File: src/rtl/cla_pg_stage_if.sv
// Operand/propagate-generate handshake bundle between upstream, this stage and the carry block.
// Latency: n/a (wiring only).
// Backpressure: in_ready/out_ready travel in the opposite direction to the valid/data they qualify.
interface cla_pg_stage_if #(
  parameter int WIDTH = 4
);
  logic             in_valid;
  logic             in_ready;
  logic [WIDTH-1:0] a;
  logic [WIDTH-1:0] b;
  logic             cin;
  logic             out_valid;
  logic             out_ready;
  logic [WIDTH-1:0] p;
  logic [WIDTH-1:0] g;
  logic             c0;

  // Upstream operand source plus downstream ready (testbench / surrounding datapath)
  modport master (
    output in_valid, a, b, cin, out_ready,
    input  in_ready, out_valid, p, g, c0
  );

  // The pg stage itself
  modport slave (
    input  in_valid, a, b, cin, out_ready,
    output in_ready, out_valid, p, g, c0
  );
endinterface

File: src/rtl/cla_pg_stage.sv
// Registered propagate/generate stage feeding the 4-bit carry-lookahead block.
// Latency: 1 cycle from accepted operands to p/g/c0 when empty; 1 op/cycle sustained.
// Backpressure: 2-entry skid (MAIN + SKID); in_ready/out_valid are registered, no comb ready path.
module cla_pg_stage #(
  parameter int WIDTH = 4
) (
  input logic          clk,
  input logic          rst_n,
  cla_pg_stage_if.slave bus
);

  typedef enum logic [1:0] {
    EMPTY = 2'b00,
    ONE   = 2'b01,
    TWO   = 2'b10
  } state_t;

  typedef struct packed {
    logic [WIDTH-1:0] p;
    logic [WIDTH-1:0] g;
    logic             c0;
  } entry_t;

  state_t state;
  entry_t main_ent;
  entry_t skid_ent;
  entry_t new_ent;
  logic   ready_reg;
  logic   valid_reg;
  logic   in_xfer;
  logic   out_xfer;

  // Handshakes use only the registered ready/valid, so no input reaches another output combinationally.
  assign in_xfer  = bus.in_valid & ready_reg;
  assign out_xfer = valid_reg & bus.out_ready;

  // Bitwise propagate/generate of the operands currently on the input; only captured on in_xfer.
  always_comb begin
    new_ent    = '0;
    new_ent.p  = bus.a ^ bus.b;
    new_ent.g  = bus.a & bus.b;
    new_ent.c0 = bus.cin;
  end

  assign bus.in_ready  = ready_reg;
  assign bus.out_valid = valid_reg;
  assign bus.p         = main_ent.p;
  assign bus.g         = main_ent.g;
  assign bus.c0        = main_ent.c0;

  // Skid FSM: MAIN always drives the outputs, SKID absorbs the one entry accepted while MAIN is stalled.
  always_ff @(posedge clk or negedge rst_n) begin
    if (!rst_n) begin
      state     <= EMPTY;
      main_ent  <= '0;
      skid_ent  <= '0;
      ready_reg <= 1'b0;
      valid_reg <= 1'b0;
    end else begin
      case (state)
        EMPTY: begin
          ready_reg <= 1'b1;
          valid_reg <= 1'b0;
          if (in_xfer) begin
            main_ent  <= new_ent;
            valid_reg <= 1'b1;
            state     <= ONE;
          end
        end
        ONE: begin
          ready_reg <= 1'b1;
          valid_reg <= 1'b1;
          if (in_xfer && out_xfer) begin
            main_ent <= new_ent;
          end else if (in_xfer) begin
            skid_ent  <= new_ent;
            ready_reg <= 1'b0;
            state     <= TWO;
          end else if (out_xfer) begin
            valid_reg <= 1'b0;
            state     <= EMPTY;
          end
        end
        TWO: begin
          ready_reg <= 1'b0;
          valid_reg <= 1'b1;
          if (out_xfer) begin
            main_ent  <= skid_ent;
            ready_reg <= 1'b1;
            state     <= ONE;
          end
        end
        default: begin
          // Unreachable encoding: drop whatever is held and come back empty and ready.
          main_ent  <= '0;
          skid_ent  <= '0;
          ready_reg <= 1'b1;
          valid_reg <= 1'b0;
          state     <= EMPTY;
        end
      endcase
    end
  end

endmodule

File: src/flat_wrapper.sv
// flat-port wrapper written by rule: the top's interface ports become plain ports
module cla_pg_stage_flat 
#(
  parameter int WIDTH = 4
)
  (clk, rst_n, bus_in_valid, bus_a, bus_b, bus_cin, bus_out_ready, bus_in_ready, bus_out_valid, bus_p, bus_g, bus_c0);
  cla_pg_stage_if #(.WIDTH(WIDTH)) bus_i ();
  input logic clk;
  input logic rst_n;
  input wire logic [$bits(bus_i.in_valid)-1:0] bus_in_valid;
  input wire logic [$bits(bus_i.a)-1:0] bus_a;
  input wire logic [$bits(bus_i.b)-1:0] bus_b;
  input wire logic [$bits(bus_i.cin)-1:0] bus_cin;
  input wire logic [$bits(bus_i.out_ready)-1:0] bus_out_ready;
  output wire logic [$bits(bus_i.in_ready)-1:0] bus_in_ready;
  output wire logic [$bits(bus_i.out_valid)-1:0] bus_out_valid;
  output wire logic [$bits(bus_i.p)-1:0] bus_p;
  output wire logic [$bits(bus_i.g)-1:0] bus_g;
  output wire logic [$bits(bus_i.c0)-1:0] bus_c0;
  assign bus_i.in_valid = bus_in_valid;
  assign bus_i.a = bus_a;
  assign bus_i.b = bus_b;
  assign bus_i.cin = bus_cin;
  assign bus_i.out_ready = bus_out_ready;
  assign bus_in_ready = bus_i.in_ready;
  assign bus_out_valid = bus_i.out_valid;
  assign bus_p = bus_i.p;
  assign bus_g = bus_i.g;
  assign bus_c0 = bus_i.c0;
  cla_pg_stage #(.WIDTH(WIDTH)) u_core (.clk(clk), .rst_n(rst_n), .bus(bus_i));
endmodule
File: config.mk
export PLATFORM = ihp-sg13g2
export DESIGN_NAME = cla_pg_stage_flat
export DESIGN_NICKNAME = d
export VERILOG_FILES = /design/src/rtl/cla_pg_stage_if.sv /design/src/rtl/cla_pg_stage.sv /design/src/flat_wrapper.sv
export SDC_FILE = /design/constraint.sdc
export NUM_CORES = 1
export LEC_CHECK = 0
export ABC_CLOCK_PERIOD_IN_PS = 2600
export BUFFER_PORTS_ARGS = -buffer_cell sg13g2_buf_2
export CAP_MARGIN = 20
export CORE_MARGIN = 20
export CORE_UTILIZATION = 40
export DETAILED_ROUTE_END_ITERATION = 8
export PLACE_DENSITY = 0.73
export SYNTH_ARGS = -nofsm -noshare
export SYNTH_HDL_FRONTEND = slang
export SYNTH_SLANG_ARGS = --single-unit
export TNS_END_PERCENT = 1
File: constraint.sdc
create_clock -name clk -period 2.6 [get_ports clk]
set_input_delay 0.13 -clock clk [delete_from_list [all_inputs] [get_ports clk]]
set_output_delay 0.13 -clock clk [all_outputs]
set_load 0.1 [all_outputs]
# Yosys cells after proc, flatten, opt, wreduce, memory -nomap -nowiden
# Cells that the tools add are included.
classes:
  n_eq_ne: 8
  mux: 21
  bitwise_logic: 5
  n_reduce_logical: 6
ops:
  columns: ["op", "n"]
  rows:
  - ["9-bit two-way mux", 4]
  - ["9-bit one-hot mux with 3 select lines", 1]
  - ["9-bit one-hot mux with 2 select lines", 1]
  - ["2-bit two-way mux", 5]
  - ["2-bit by 1-bit inequality test with 1-bit output, second input constant", 4]
  - ["1-bit two-way mux", 7]
  - ["2-bit one-hot mux with 3 select lines", 1]
  - ["3-bit AND reduction", 2]
  - ["4-bit AND", 1]
  - ["4-bit AND reduction", 1]
  - ["4-bit XOR", 1]
  - ["3-bit by 1-bit inequality test with 1-bit output, second input constant", 1]
  - ["1-bit one-hot mux with 3 select lines", 1]
  - ["1-bit AND", 2]
  - ["2-bit by 1-bit == test with 1-bit output, second input constant", 1]
  - ["2-bit == test, second input constant", 1]
  - ["2-bit logical NOT", 1]
  - ["2-bit inequality test, second input constant", 1]
  - ["1-bit one-hot mux with 2 select lines", 1]
  - ["2-bit OR reduction", 1]
  - ["1-bit logical AND", 1]
  - ["1-bit NOT", 1]
word_totals:
  regBits: 22
  in_bits: 13
  output_inout_bits: 11
  elab_cells: 49

# Depth between registers and ports, before layout
logic_depth:
  ltp_word: 5
  depth_mapped: 6

# Least setup slack after synthesis
# OpenSTA, ideal clock, no wires.
synth_timing:
  kind: "register to register"
  startpoint: "reg u_core.ready_reg (netlist: u_core.bus.in_ready)"
  endpoint: "reg u_core.main_ent (netlist bit u_core.bus.c0)"
  arrival_time_ns: 1.176
  required_ns: 2.474
  slack_ns: 1.298
  stages_incl_launch_ff: 6
  synth_period_minus_slack_ns: 1.302
  cell_sequence: "dfrbpq_1 > nand2_2 > nand2b_1 > o21ai_1 > buf_4 > mux2_1"
synth_via:
  elab_chain_len: 4
synth_lines:
  columns: ["item", "line", "rtl"]
  rows:
  - ["from (decl)", "cla_pg_stage.sv:28", "logic ready_reg;"]
  - ["from (signal assigned)", "cla_pg_stage.sv:57", "ready_reg <= 1'b0;"]
  - ["from (signal assigned)", "cla_pg_stage.sv:62", "ready_reg <= 1'b1;"]
  - ["from (signal assigned)", "cla_pg_stage.sv:71", "ready_reg <= 1'b1;"]
  - ["1-bit AND (*)", "cla_pg_stage.sv:34", "assign in_xfer = bus.in_valid & ready_reg;"]
  - ["1-bit logical AND", "cla_pg_stage.sv:73", "if (in_xfer && out_xfer) begin"]
  - ["2-bit by 1-bit inequality test with 1-bit output (no source line)", null, null]
  - ["3-bit AND reduction (no source line) (*)", null, null]
  - ["to (signal assigned)", "cla_pg_stage.sv:65", "main_ent <= new_ent;"]
  - ["to (signal assigned)", "cla_pg_stage.sv:74", "main_ent <= new_ent;"]
  - ["to (signal assigned)", "cla_pg_stage.sv:88", "main_ent <= skid_ent;"]
  - ["to (decl)", "cla_pg_stage.sv:25", "entry_t main_ent;"]
# Every way passes the cells marked *; elsewhere a longest branch is shown, timed or not.
# A chain may end at the register's enable or synchronous reset.

# Worst setup path in the final report
layout_timing:
  startpoint: "reg u_core.state[1]"
  endpoint: "reg u_core.main_ent (netlist bit u_core.bus.g[0])"
layout_via:
  elab_chain_len: 3
layout_lines:
  columns: ["item", "line", "rtl"]
  rows:
  - ["from (decl)", "cla_pg_stage.sv:24", "state_t state;"]
  - ["from (signal assigned)", "cla_pg_stage.sv:54", "state <= EMPTY;"]
  - ["from (signal assigned)", "cla_pg_stage.sv:67", "state <= ONE;"]
  - ["from (signal assigned)", "cla_pg_stage.sv:78", "state <= TWO;"]
  - ["2-bit by 1-bit == test with 1-bit output, or another cell as far along", "cla_pg_stage.sv:60", "case (state)"]
  - ["2-bit by 1-bit inequality test with 1-bit output (no source line)", null, null]
  - ["3-bit AND reduction (no source line)", null, null]
# Several ways; a longest one is shown, not always the timed one.

==> results.toml <==
[status]
status = "complete, no violations"

[clock_tree]
clock_latency_ns = 0.19
cts_resized = 0
htree_levels = 2
clock-sinks = 22
cts-root-buf = "buf_4"
clock_path_buffers = 2
cts_setup_buffers = 0
cts_tree = "done"
path_clk_slew_ns = 0.04
cts-buffers-inserted = 5
cts_hold_buf = 0

[synthesis]
syn_area_um2 = 2077
synth_cell_types = 23
synth-simple-area-share_pct = 15.81
synth_commonest_cells = "dfrbpq_1, o21ai_1, mux2_1, nand2_1, nand2b_1"
synth_top_area_share_pct = 51.88
synth_flop_cell = "dfrbpq_1"
netlist_top_cells_area = "dfrbpq_1, mux2_1, o21ai_1"
syn-num-nets = 129
ys_seq_area_share_pct = 51.88
synth_compound_area_share_pct = 16.24
avgSynthCellArea_um2 = 17.91
synth_comb_area_leader = "compound AO/OA/AOI/OAI gates"
ys_seq_elements = 22
synth_warnings = 1
synth_xor_area_share_pct = 2.795
muxShareOfSynthArea_pct = 8.822
yosys.area.top_type = "dfrbpq_1"
synth.most_common_cell = "dfrbpq_1"
synth_cells = 116

[timing]
rsz0062_at_grt = "no"
finClkSkew_ns = 0.004424
fin_crit_ns = 1.319
drv_fanout = 0
maxSlewViolCount = 0
tightestPinTransition_ns = 0.2627
period_share_pct = 50.74
setup-tns-final_ns = 0
holdWs_ns = 0.1081
finalHoldViolCount = 0
max_freq_mhz = 758.0
setup_viol = 0
slew-limit-headroom_pct = 89.52

[final_layout]
antenna-diode-count = 0
final_util_pct = 48.66
multi_input_area_um2 = 907.2
drive_above_1_share_pct = 22.82
fillerInstances = 291
nets = 162
areaGrowthSynthToFinish_pct = 13.97
seq_area_um2 = 1078

[die]
die_h_um = 112.1
pin_count = 24
row_count = 18
nWellTaps = 0
die_area_um2 = 12560
die_x_um = 112.1
coreArea_um2 = 4866
initial_core_util_pct = 42.69

[route]
wl_um = 3977
drc = 0
first_pass_iters = 4
wire_per_inst_um = 26.69
drt-initial-drc-count = 57
via_count = 935
via_per_inst = 6.275
drtAntennaViolNets = 0

[flow_run]
drv_cap = 0

[place]
portBuffers = 23
gp_congestion = 0.5258
dp_hpwl_um = 3256

[hold_path]
hp-class = "in2async"

[global_routing]
grt_pass1_wl_um = 6278
first_global_vias = 938
grt_max_degree = 9
gr-usage-all-layers_pct = 4.659
grt_antenna_before_repair = 0
grt-ovfl-total = 0

[worst_setup_path]
crit_type = "reg2reg"
cp_max_fo = 7
arrival_ns = 1.39
slowest_delay_ns = 0.24
required_ns = 2.67
start_kind = "register"
path_cells = "buf_1 > inv_4 > nand2b_1 > o21ai_1 > buf_1 > mux2_1"
endpoint_kind = "register"
crit_top_cell = "buf_1"
cp_slowest_cell = "dfrbpq_1"

[power_and_ir_drop]
peakVddDrop_v = 0.004428
p_leak_nw = 166.7
power_density_nw_per_um2 = 654.2
-- cells in the final DEF (no fill, tap or decap), drive strengths merged, types with 3 or more instances in the layout --
cell type	netlist	layout
a21o	5	5
a21oi	5	5
a22oi	6	6
and2	6	6
buf	7	38
dfrbpq	22	22
inv	2	4
mux2	10	10
nand2	10	10
nand2b	9	9
nor2	5	5
nor4	3	3
o21ai	18	18
or2	3	3
xnor2	3	3
-- power breakdown --
| part | total, W | internal (W) | switching (W) |
|---|---|---|---|
| registers | 0.000734 | 0.000674 | 0.0000605 |
| logic | 0.000667 | 0.000212 | 0.000455 |
| clock network | 0.000147 | 0.0000731 | 0.0000742 |
-- worst max-delay path: cells and delay by family, from the launching register on --
kind	cells	cell delay [ns]
buffers and inverters	3	0.46
and+or+nand+nor	1	0.08
muxes	1	0.19
DFF	1	0.24
AOI/OAI and AO/OA	1	0.24
-- area by class of cell --
type,instances,share of cell area [%]
clock inverter,2,0.4598
clock buffer,5,3.065
timing repair buffer,33,11.88
sequential,22,45.52
inverter,2,0.7663
multi-input combinational,85,38.31
-- metrics by stage --
step | power (W) | setup WS (ns) | area, um^2 | instances
6_report | 0.001549 | 1.281 | 2368 | 149
5_1_grt | 0.001623 | 1.171 | 2368 | 149
4_1_cts | 0.001558 | 1.270 | 2368 | 149
3_5_place_dp | 0.001409 | 1.308 | 2284 | 142
3_3_place_gp | 0.001394 | 1.380 | 2284 | 142
2_1_floorplan | 0.001273 | 1.298 | 2077 | 116
-- layer usage --
metal | wire length [um] | up-vias | GRT usage (%) | share of wire, %
Metal1 | - | 487 | - | -
Metal2 | 2236 | 421 | 12.96 | 56
Metal3 | 1648 | 27 | 6.547 | 41
Metal4 | 92 | 0 | 0 | 2.3
Metal5 | 0 | - | 0 | 0
-- logic make-up after synthesis --
kind of cell	Yosys count
AOI/OAI and AO/OA	34
xor gates and xnor gates	4
buffers and inverters	9
DFF	22
muxes	10
and+or+nand+nor	37
-- registers in the layout, summed over array words and instances (netlist names) --
signal                flops
u_core.bus.out_valid      1
u_core.state              2
u_core.bus.g              4
u_core.bus.c0             1
u_core.bus.in_ready       1
u_core.bus.p              4
u_core.skid_ent           9
-- final timing paths --
| check | start | end | slack, ns | cells past startpoint |
|---|---|---|---|---|
| setup / recovery | u_core.state[1] | u_core.bus.g[0] | 1.28 | 6 |
| hold / removal | rst_n | u_core.skid_ent[5] | 0.11 | 1 |
| setup reg to reg | u_core.state[1] | u_core.bus.g[0] | 1.28 | 6 |
| hold reg to reg | u_core.bus.g[1] | u_core.bus.g[1] | 0.32 | 1 |
| max in group asynchronous | rst_n | u_core.bus.g[1] | 2.00 | 3 |
| min in group clk | bus_out_ready | u_core.bus.in_ready | 0.14 | 3 |
(Power assumes the default switching activity.)
